<file path="src/rtl/mc_control.sv">
`default_nettype none
// ============================================================================
// mc_control : multi-cycle RV32 subset control FSM with retired-instr counter
// Revision   : 1.0 - initial release
// ============================================================================
module mc_control #(
  parameter int CNT_W         = 32,
  parameter bit MEM_HANDSHAKE = 1'b1
) (
  input  logic             clk,
  input  logic             rst,
  input  logic [31:0]      instr,
  input  logic             zero,
  input  logic             mem_ready,
  output logic             pc_write,
  output logic             adr_src,
  output logic             mem_read,
  output logic             mem_write,
  output logic             ir_write,
  output logic             reg_write,
  output logic [1:0]       result_src,
  output logic [1:0]       alu_src_a,
  output logic [1:0]       alu_src_b,
  output logic [1:0]       imm_src,
  output logic [2:0]       alu_control,
  output logic             trap,
  output logic [CNT_W-1:0] instr_count
);

  typedef enum logic [3:0] {
    S_FETCH    = 4'd0,
    S_DECODE   = 4'd1,
    S_MEMADR   = 4'd2,
    S_MEMREAD  = 4'd3,
    S_MEMWB    = 4'd4,
    S_MEMWRITE = 4'd5,
    S_EXECR    = 4'd6,
    S_EXECI    = 4'd7,
    S_ALUWB    = 4'd8,
    S_BEQ      = 4'd9,
    S_JAL      = 4'd10,
    S_TRAP     = 4'd11
  } state_t;

  localparam logic [6:0] OP_LW  = 7'b0000011;
  localparam logic [6:0] OP_SW  = 7'b0100011;
  localparam logic [6:0] OP_R   = 7'b0110011;
  localparam logic [6:0] OP_I   = 7'b0010011;
  localparam logic [6:0] OP_BR  = 7'b1100011;
  localparam logic [6:0] OP_JAL = 7'b1101111;

  state_t           state_q, state_d;
  logic [CNT_W-1:0] instr_count_q, instr_count_d;

  logic [6:0] opcode;
  logic [2:0] funct3;
  logic       ready;
  logic [2:0] exec_alu;
  logic       exec_ok;
  logic       unused_instr_bits;

  assign opcode = instr[6:0];
  assign funct3 = instr[14:12];
  assign ready  = MEM_HANDSHAKE ? mem_ready : 1'b1;
  assign unused_instr_bits = ^{instr[31], instr[29:15], instr[11:7]};

  // subtract only for R-type (opcode bit 5) with funct7 bit 5 set
  always_comb begin
    exec_alu = 3'b000;
    exec_ok  = 1'b1;
    case (funct3)
      3'b000:  exec_alu = (opcode[5] && instr[30]) ? 3'b001 : 3'b000;
      3'b010:  exec_alu = 3'b101;
      3'b110:  exec_alu = 3'b011;
      3'b111:  exec_alu = 3'b010;
      default: exec_ok  = 1'b0;
    endcase
  end

  always_comb begin
    state_d       = state_q;
    instr_count_d = instr_count_q;
    pc_write      = 1'b0;
    adr_src       = 1'b0;
    mem_read      = 1'b0;
    mem_write     = 1'b0;
    ir_write      = 1'b0;
    reg_write     = 1'b0;
    result_src    = 2'b00;
    alu_src_a     = 2'b00;
    alu_src_b     = 2'b00;
    imm_src       = 2'b00;
    alu_control   = 3'b000;
    trap          = 1'b0;
    case (state_q)
      S_FETCH: begin
        mem_read   = 1'b1;
        alu_src_b  = 2'b10;
        result_src = 2'b10;
        ir_write   = ready;
        pc_write   = ready;
        if (ready) state_d = S_DECODE;
      end
      S_DECODE: begin
        alu_src_a = 2'b01;
        alu_src_b = 2'b01;
        imm_src   = 2'b10;
        if (opcode == OP_LW || opcode == OP_SW) state_d = S_MEMADR;
        else if (opcode == OP_R)                state_d = S_EXECR;
        else if (opcode == OP_I)                state_d = S_EXECI;
        else if (opcode == OP_BR && funct3 == 3'b000) state_d = S_BEQ;
        else if (opcode == OP_JAL)              state_d = S_JAL;
        else                                    state_d = S_TRAP;
      end
      S_MEMADR: begin
        alu_src_a = 2'b10;
        alu_src_b = 2'b01;
        imm_src   = opcode[5] ? 2'b01 : 2'b00;
        state_d   = opcode[5] ? S_MEMWRITE : S_MEMREAD;
      end
      S_MEMREAD: begin
        mem_read = 1'b1;
        adr_src  = 1'b1;
        if (ready) state_d = S_MEMWB;
      end
      S_MEMWB: begin
        result_src    = 2'b01;
        reg_write     = 1'b1;
        state_d       = S_FETCH;
        instr_count_d = instr_count_q + CNT_W'(1);
      end
      S_MEMWRITE: begin
        mem_write = 1'b1;
        adr_src   = 1'b1;
        if (ready) begin
          state_d       = S_FETCH;
          instr_count_d = instr_count_q + CNT_W'(1);
        end
      end
      S_EXECR: begin
        alu_src_a   = 2'b10;
        alu_control = exec_alu;
        state_d     = exec_ok ? S_ALUWB : S_TRAP;
      end
      S_EXECI: begin
        alu_src_a   = 2'b10;
        alu_src_b   = 2'b01;
        alu_control = exec_alu;
        state_d     = exec_ok ? S_ALUWB : S_TRAP;
      end
      S_ALUWB: begin
        reg_write     = 1'b1;
        state_d       = S_FETCH;
        instr_count_d = instr_count_q + CNT_W'(1);
      end
      S_BEQ: begin
        alu_src_a     = 2'b10;
        alu_control   = 3'b001;
        pc_write      = zero;
        state_d       = S_FETCH;
        instr_count_d = instr_count_q + CNT_W'(1);
      end
      S_JAL: begin
        alu_src_a   = 2'b01;
        alu_src_b   = 2'b10;
        pc_write    = 1'b1;
        state_d     = S_ALUWB;
      end
      S_TRAP: begin
        trap = 1'b1;
      end
      default: state_d = S_FETCH;
    endcase
  end

  always_ff @(posedge clk) begin
    if (rst) begin
      state_q       <= S_FETCH;
      instr_count_q <= '0;
    end else begin
      state_q       <= state_d;
      instr_count_q <= instr_count_d;
    end
  end

  assign instr_count = instr_count_q;

endmodule
`default_nettype wire

</file>
<file path="config.mk">
export PLATFORM = asap7
export DESIGN_NAME = mc_control
export DESIGN_NICKNAME = d
export VERILOG_FILES = /design/src/rtl/mc_control.sv
export SDC_FILE = /design/constraint.sdc
export NUM_CORES = 1
export LEC_CHECK = 0
export BUFFER_PORTS_ARGS = -buffer_cell BUFx2_ASAP7_75t_R
export CORE_UTILIZATION = 50
export CORNER = BC
export CTS_BUF_LIST = BUFx4_ASAP7_75t_R BUFx8_ASAP7_75t_R
export DETAILED_ROUTE_END_ITERATION = 10
export PLACE_DENSITY = 0.77
export SKIP_CTS_REPAIR_TIMING = 1
export SYNTH_ARGS = -nofsm -noshare
export SYNTH_HDL_FRONTEND = slang
export SYNTH_SLANG_ARGS = --single-unit
</file>
<file path="constraint.sdc">
# times in ps, capacitances in fF
create_clock -name clk -period 220 [get_ports clk]
set_clock_uncertainty 15 [all_clocks]
set_input_delay 22 -clock clk [delete_from_list [all_inputs] [get_ports clk]]
set_output_delay 22 -clock clk [all_outputs]
set_load 10 [all_outputs]
</file>
==> summary.md, run 1 <==
| Metric | Value |
|---|---|
| Unique cell type count in the Yosys netlist | 32 |
| IO Pins | 86 |
| Synth Area per Inst | 0.115 um^2 |
| Final Slew Violations | 0 |
| Initial detailed-routing violation count | 94 |
| Final Hold Vio Count | 0 |
| Tcrit/Tclk final | 106% |
| Sequential fraction of the synthesis area | 26.9% |
| CTS sink cnt | 36 |
| PortBufs | 64 |
| Failing checks | setup timing |
| Post-DP HPWL | 643 um |
| Synth Net Count | 375 |
| Max Cap Viol | 0 |
| Area contributors post-synth | DFFHQNx1 27%, AND3x1 7.6%, OA21x2 5.8% |
| First-pass GRT wire length | 1400 um |
| ANT nets after route | 0 |
| M3 routed WL | 453 um |
| Max clock buf depth | 2 |
| Adder-Cell Fraction of Synth Area | 0.336% |
| Dpl ws | 10.6 ps |
| Post-Layout Inst Area | 50.7 um^2 |
| Min Tclk post-route | 233 ps |
| CP max FO | 4 |
| Fraction of layout cells with a size suffix above 1 | 45.5% |
| Main combinational cell family by area after synthesis | simple AND/OR/NAND/NOR gates |
| Via count | 3429 |
| Most frequent cells in the layout | 50 x BUFx2, 49 x INVx1, 44 x BUFx3 |
| Final setup viols | 9 |
| Largest net degree at the start of global routing | 21 |
| Max Fclk | 4280 MHz |
| Die Wd | 10.8 um |
| Post-synthesis compound-gate area fraction | 23.2% |
| Placed Cells incl. Taps | 477 |
| Die height | 10.8 um |
| Dominant cell type by area after synthesis | DFFHQNx1 |
| Routed wl M4 | 86 um |
| Gpl congestion | 0.571 |
| CORE AREA | 76.0 um^2 |
| CTS buffer count | 5 |
| Top-area cell type share of the netlist area | 26.9% |
| Later-pin clock latency in the skew report | 42 ps |
| Maximum vdd drop | 8.96 mV |
| Vias in the first global route | 3153 |
| RSZ-0062 raised after global routing | yes |
| Rel. slew slack | 81.1% |
| Critical path type | flip-flop to output pin |
| Simple-gate share of the synthesized area | 36.8% |
| Xor/xnor cell area share of the yosys netlist | 2.47% |
| FP Rows | 32 |
| First drt pass iteration count | 3 |
| Residual overflow from global routing | 0 |
| Worst EP required | 183 ps |
| CP Launch Type | flip-flop |
| Worst Path Arrival | 196 ps |
| DP Area | 46.7 um^2 |
| CTS tree | built |
| Initial Util | 51.3% |
| FF+latch count, synth | 36 |
| Final setup margin | -13.5 ps |
| # diodes | 0 |
| Leakage | 35.8 nW |
| Crit path capture type | output pin |
| Fin Hold WS | 1.36 ps |
| Least-Margin Pin Slew | 60.6 ps |
| Clock-pin slew on the worst setup and hold paths | 17 ps |
| HP Class | input pin to flip-flop |
| Synth-to-layout area growth | 29.8% |
| Total GRT Usage | 8.64% |
| M2 wire length | 331 um |
| Most common cell after layout, fill and taps aside | BUFx2 |
| Async SR Flop Fraction | 0% |
| Total Wirelength | 895 um |
| Finished Layout Cells | 504 |
| Vias/cell | 6.80 |
| Max H-tree Level | 2 |
| Yosys warning total | 1 |
| CTS root buf | BUFx4 |
| Total die area | 117 um^2 |
| Routed len/inst | 1.78 um |
| DRC | 0 |
| Synth Instances | 339 |
| Synth Cell Area | 39.0 um^2 |
| Status | complete, but fails checks |
| Pwr dens | 27700 nW/um^2 |
| Commonest register cell after synthesis | DFFHQNx1 |
| Nets | 475 |
synth_stat cells (all sizes together) (7+ instances only):
| master | count |
|---|---|
| INV | 51 |
| DFFHQN | 36 |
| AND3 | 34 |
| BUF | 22 |
| OA21 | 22 |
| OR3 | 21 |
| NOR2 | 20 |
| AND2 | 14 |
| AO21 | 14 |
| OR4 | 14 |
| AND4 | 12 |
| OA211 | 10 |
| NAND2 | 8 |
| OR2 | 8 |
| OR5 | 7 |
metrics by stage:
stage	utilization [%]	power, mW	TNS [ps]
floorplan	-	0.918	0
global placement	61.4	1.05	0
detailed placement	61.4	1.06	0
CTS	62.6	1.23	-181
global route	66.6	1.44	-95.7
finish	66.6	1.40	-59.8
path summary, 6_finish.rpt:
check | to | cells after the start | slack (ps) | from
worst max-delay path | alu_control[0] | 6 | -13 | state_q[2]
worst min-delay path | instr_count[23] | 4 | 1 | rst
worst max register to register | state_q[2] | 7 | 5 | state_q[2]
worst min register to register | instr_count[3] | 2 | 37 | instr_count[2]
routing by layer:
layer  share of wire, %  GRT usage [%]  vias up
M7                    0              0        -
M5                  2.7           2.60        0
M6                    0              0        0
M1                    -              -     1396
M3                   51           17.5      205
M2                   37           19.0     1795
M4                  9.6           2.81       33
kinds of logic (layout without fill, tap and decap cells):
family	after synthesis	count (layout)
adder cells (fa/ha/maj)	1	1
XOR/XNOR	6	6
flip-flops	36	36
buffers and inverters	73	174
AO/OA/AOI/OAI	73	73
AND/OR/NAND/NOR	150	150
registers in the layout (all words and copies together), names as in the netlist:
| register | count |
|---|---|
| state_q | 4 |
| instr_count | 32 |
area by class of cell:
type,count,area [um^2]
clock buffer,8,0.889
tap,64,1.87
inverter,51,2.26
fill,407,25.4
sequential,36,10.5
timing repair buffer,115,10.5
multi-input combinational,230,24.6
report_power, final:
group / total (mW) / switching, mW / internal, mW
logic: 0.929 / 0.508 / 0.421
registers: 0.295 / 0.0177 / 0.277
clock network: 0.180 / 0.0838 / 0.0961
total: 1.40 / 0.609 / 0.795
critical path, cell delays in order, from the launching register on:
cell	delay (ps)
DFFHQNx1	48
INVx1	13
BUFx3	15
AND3x2	25
OA211x2	21
OR2x2	15
BUFx6f	16
Note: power is estimated with default switching activity, not from simulation.
==> run 2: changes to the inputs <==
Settings changed: CELL_PAD_IN_SITES_DETAIL_PLACEMENT from default to 1, CELL_PAD_IN_SITES_GLOBAL_PLACEMENT from default to 2, CORE_UTILIZATION 50 to 33, PLACE_DENSITY 0.77 to 0.82, RECOVER_POWER from default to 50.
==> summary.md, run 2 (synthesis gave the netlist of run 1 again) <==
| Metric | Value |
|---|---|
| Worst path bufs/invs | 3 (unchanged) |
| Fill cell count | 816 (+100%) |
| Total die area | 166 um^2 (+41%) |
| CTS tree | built |
| CTS sink cnt | 36 (unchanged) |
| Top delay family on crit path | flip-flops |
| IO Pins | 86 (unchanged) |
| Reg2reg end | state_q[2] |
| Residual overflow from global routing | 0 (unchanged) |
| Fin Hold WS | 2.80 ps (+1.43 ps) |
| Vias in the first global route | 3353 (+6.3%) |
| Most frequent cells in the layout | 62 x BUFx2, 50 x INVx1, 44 x BUFx3 |
| Status | complete, but fails checks |
| Dpl ws | 5.30 ps (-5.27 ps) |
| Total GRT Usage | 7.12% (-1.5 points) |
| CTS buffer count | 5 (unchanged) |
| Later-pin clock latency in the skew report | 42 ps (about the same) |
| RR Startpoint | state_q[2] |
| Max reg flops | 32 (unchanged) |
| Max Cap Viol | 0 (unchanged) |
| Crit path capture type | output pin |
| Total Wirelength | 1080 um (+21%) |
| Synth-to-layout area growth | 35.7% |
| Max H-tree Level | 2 (unchanged) |
| Worst path slowest cell | DFFHQNx1 |
| CP Cell Sequence | INVx1 -> BUFx3 -> AND3x4 -> OA211x2 -> OR2x2 -> BUFx6f |
| FP Rows | 39 (+22%) |
| Worst EP required | 183 ps (about the same) |
| Critical Path Source | state_q[2] |
| Routed len/inst | 2.02 um (+14%) |
| Post-DP HPWL | 736 um (+15%) |
| Worst Path Arrival | 198 ps (about the same) |
| R2r setup slk | 5 ps (about the same) |
| CTS root buf | BUFx4 |
| Pwr dens | 28300 nW/um^2 (+2.3%) |
| Failing checks | setup timing |
| First drt pass iteration count | 5 (+2) |
| First-pass GRT wire length | 1560 um (+12%) |
| Finished Layout Cells | 536 (+6.3%) |
| Final Slew Violations | 0 (unchanged) |
| Leakage | 38.0 nW (+6.0%) |
| Rel. slew slack | 80.9% (-0.13 points) |
| Setup_tns | -68.8 ps (-9.08 ps) |
| Critical path type | flip-flop to output pin |
| Max Fclk | 4260 MHz (-0.47%) |
| Gpl congestion | 0.535 (-6.4%) |
| Final setup viols | 11 (+2) |
| Nets | 493 (+3.8%) |
| Max clock buf depth | 2 (unchanged) |
| PortBufs | 64 (unchanged) |
| CP Depth | 6 (unchanged) |
| Least-Margin Pin Slew | 61.0 ps (+0.430 ps) |
| DRC | 0 (unchanged) |
| CP max FO | 4 (unchanged) |
| Tcrit/Tclk final | 107% (+0.50 points) |
| HP Class | input pin to flip-flop |
| Most common cell after layout, fill and taps aside | BUFx2 |
| Die height | 12.9 um (+19%) |
| FF-to-FF path depth | 7 (unchanged) |
| ANT nets after route | 0 (unchanged) |
| Clock-pin slew on the worst setup and hold paths | 17 ps (about the same) |
| Final setup margin | -14.6 ps (-1.11 ps) |
| Maximum vdd drop | 6.81 mV (-24%) |
| # diodes | 0 (unchanged) |
| Vias/cell | 6.84 (+0.58%) |
| CORE AREA | 114 um^2 (+50%) |
| Placed Cells incl. Taps | 491 (+2.9%) |
| Fraction of layout cells with a size suffix above 1 | 48.0% (+2.6 points) |
| Final Hold Vio Count | 0 (unchanged) |
| Slowest cell delay on critical path | 49 ps (about the same) |
| Largest net degree at the start of global routing | 21 (unchanged) |
| Capture point of the worst path | alu_control[0] |
| Initial detailed-routing violation count | 97 (+3.2%) |
| Initial Util | 34.3% (-17 points) |
| CP Launch Type | flip-flop |
| Min Tclk post-route | 235 ps (+1.11 ps) |
| Die Wd | 12.9 um (+19%) |
| Via count | 3668 (+7.0%) |
| RSZ-0062 raised after global routing | yes |
run 2: changes by cell type in the layout (fill, tap and decap cells not counted), moves of 2 or more:
| cell | before | now |
|---|---|---|
| DFFHQNx1 | 36 | 34 |
| BUFx2 | 50 | 62 |
| BUFx6f | 20 | 26 |
| BUFx4 | 7 | 5 |
| DFFHQNx2 | 0 | 2 |
run 2: final cells by class:
| class | count | area (um^2) | share of cell area [%] |
|---|---|---|---|
| well taps | 78 | 2.27 | 4.29 |
| repair buffers | 133 | 12.3 | 23.2 |
| clock buffers | 6 | 0.685 | 1.29 |
| flip-flops and latches | 36 | 10.5 | 19.9 |
| inverters | 51 | 2.25 | 4.24 |
| multi-input cells | 230 | 24.9 | 46.9 |
| clock inverters | 2 | 0.117 | 0.220 |
run 2: worst min-delay path by stage:
stage                         from         endpoint  slack, ps  cells after the start
after global placement         rst  instr_count[17]         27                      2
after global routing           rst  instr_count[27]          5                      4
after CTS                      rst  instr_count[17]        -19                      2
final                     instr[5]       state_q[2]          3                      4
after detailed placement       rst  instr_count[17]         27                      2
after floorplan                rst  instr_count[17]         21                      2
run 2: through the flow:
step | power [mW] | cell area [um^2] | utilization (%)
finish | 1.50 | 53.0 | 46.6
global route | 1.54 | 53.0 | 46.6
detailed placement | 1.07 | 47.2 | 41.5
floorplan | 0.918 | 39.0 | -
global placement | 1.07 | 47.2 | 41.5
CTS | 1.23 | 48.0 | 42.2
run 2: metal layers:
| layer | wire length (um) | vias to the layer above | share of wire (%) | track usage [%] |
|---|---|---|---|---|
| M1 | - | 1432 | - | - |
| M2 | 445 | 2025 | 41 | 16.5 |
| M3 | 541 | 171 | 50 | 14.5 |
| M4 | 69 | 40 | 6.4 | 1.93 |
| M5 | 27 | 0 | 2.5 | 1.62 |
| M6 | 0 | 0 | 0 | 0 |
| M7 | 0 | - | 0 | 0 |
run 2: report_power, final:
part	switching [mW]	leakage (nW)	internal, mW	total [mW]
sequential	0.0233	6.01	0.278	0.301
combinational	0.540	31.4	0.494	1.03
clock	0.0886	0.598	0.0778	0.166
run 2: worst reg2reg max path, delay by kind of cell (launching register included):
family / cells / stage delay (ps)
AOI/OAI and AO/OA: 3 / 72
buffers and inverters: 3 / 43
and+or+nand+nor: 1 / 27
DFF: 1 / 49
==> run 3: changes to the inputs <==
--- a/config.mk
+++ b/config.mk
@@ -15,3 +15,2 @@
 export PLACE_DENSITY = 0.82
-export RECOVER_POWER = 50
 export SKIP_CTS_REPAIR_TIMING = 1
==> constraint.sdc (replaced) <==
# times in ps, capacitances in fF
create_clock -name clk -period 220 [get_ports clk]
set_clock_uncertainty 15 [all_clocks]
set_input_delay 33 -clock clk [delete_from_list [all_inputs] [get_ports clk]]
set_output_delay 33 -clock clk [all_outputs]
set_load 10 [all_outputs]
==> summary.md, run 3 (synthesis gave the netlist of run 1 again) <==
| Metric | Value |
|---|---|
| Least-Margin Pin Slew | 60.1 ps (-0.948 ps) |
| First-pass GRT wire length | 1580 um (+1.0%) |
| Nets | 478 (-3.0%) |
| # diodes | 0 (unchanged) |
| Final Hold Vio Count | 0 (unchanged) |
| Maximum vdd drop | 7.28 mV (+6.8%) |
| Final setup margin | -18.0 ps (-3.43 ps) |
| Initial Util | 34.3% (unchanged) |
| Max reg flops | 32 (unchanged) |
| FP Rows | 39 (unchanged) |
| GRT M4 Usage | 2.05% (+0.12 points) |
| Grt M3 use | 14.9% (+0.37 points) |
| Max clock buf depth | 2 (unchanged) |
| CTS tree | built |
| Setup_tns | -114 ps (-45.5 ps) |
| Via count | 3505 (-4.4%) |
| Routed len/inst | 1.97 um (-2.3%) |
| Vias/cell | 6.74 (-1.5%) |
| Status | complete, but fails checks |
| Clock-pin slew on the worst setup and hold paths | 16 ps (about the same) |
| Tcrit/Tclk final | 108% (+1.6 points) |
| Total die area | 166 um^2 (unchanged) |
| Dpl ws | 8.01 ps (+2.71 ps) |
| CP max FO | 7 (+3) |
| First drt pass iteration count | 2 (-3) |
| Failing checks | setup timing |
| RSZ-0062 raised after global routing | yes |
| Gpl congestion | 0.555 (+3.7%) |
| Critical path type | flip-flop to output pin |
| Die height | 12.9 um (unchanged) |
| PortBufs | 64 (unchanged) |
| Post-layout util | 45.7% (-0.88 points) |
| Largest net degree at the start of global routing | 21 (unchanged) |
| Fraction of layout cells with a size suffix above 1 | 46.8% (-1.2 points) |
| ANT nets after route | 0 (unchanged) |
| Post-DP HPWL | 755 um (+2.5%) |
| Most used routing layer | M2 |
| Finished Layout Cells | 520 (-3.0%) |
| Worst Path Arrival | 190 ps (-8 ps) |
| IO Pins | 86 (unchanged) |
| Fin Hold WS | 2.03 ps (-0.766 ps) |
| Placed Cells incl. Taps | 495 (+0.81%) |
| Min Tclk post-route | 238 ps (+3.43 ps) |
| CTS sink cnt | 36 (unchanged) |
| Most frequent cells in the layout | 48 x INVx1, 48 x BUFx2, 44 x BUFx3 |
| Residual overflow from global routing | 0 (unchanged) |
| M2 Usage GRT | 16.3% (-0.19 points) |
| Final Slew Violations | 0 (unchanged) |
| Max Cap Viol | 0 (unchanged) |
| CP Launch Type | flip-flop |
| CTS root buf | BUFx4 |
| Final setup viols | 14 (+3) |
| Leakage | 37.2 nW (-1.9%) |
| Crit path capture type | output pin |
| Synth-to-layout area growth | 33.2% |
| Max Fclk | 4200 MHz (-1.4%) |
| DRC | 0 (unchanged) |
| Vias in the first global route | 3371 (+0.54%) |
| HP Class | input pin to flip-flop |
| Worst EP required | 172 ps (-11 ps) |
| Initial detailed-routing violation count | 64 (-34%) |
| Fill cell count | 806 (-1.2%) |
| Die Wd | 12.9 um (unchanged) |
| Post-Layout Inst Area | 52.0 um^2 (-1.9%) |
| CTS buffer count | 5 (unchanged) |
| Total Wirelength | 1030 um (-5.3%) |
| Later-pin clock latency in the skew report | 42 ps (about the same) |
| DP Area | 47.6 um^2 (+0.90%) |
| Pwr dens | 28300 nW/um^2 (-0.18%) |
| Rel. slew slack | 81.2% (+0.30 points) |
| Total GRT Usage | 7.21% (+0.092 points) |
| PnR Total Power | 1.47 mW (-2.1%) |
| CORE AREA | 114 um^2 (unchanged) |
| Max H-tree Level | 2 (unchanged) |
run 3: worst paths after layout:
path,from,to,slack [ps],cells after the start
worst max-delay path,state_q[1],pc_write,-18,6
worst min-delay path,rst,instr_count[17],2,3
worst max register to register,state_q[1],instr_count[18],10,5
worst min register to register,instr_count[2],instr_count[3],35,2
run 3: critical path, cell delays in order, from the launching register on:
cell and delay (ps):
DFFHQNx2 49, BUFx6f 19, AND3x1 12, AO21x1 15
AO32x1 21, AND2x2 15, BUFx6f 16
run 3: final cells by class:
cell class / instances / area (um^2) / area share [%]
multi-input cells: 230 / 24.8 / 47.7
flip-flops and latches: 36 / 10.5 / 20.3
clock buffers: 7 / 0.860 / 1.65
well taps: 78 / 2.27 / 4.38
inverters: 51 / 2.27 / 4.38
repair buffers: 118 / 11.2 / 21.6
run 3: power by group:
group | internal [mW] | switching [mW]
Sequential | 0.279 | 0.0181
Clock | 0.0952 | 0.0854
Combinational | 0.468 | 0.525
Total | 0.843 | 0.628
run 3: layer usage:
metal	vias up	wire (um)
M1	1401	-
M2	1906	414
M3	159	502
M4	39	82
M5	0	27
M6	0	0
M7	-	0
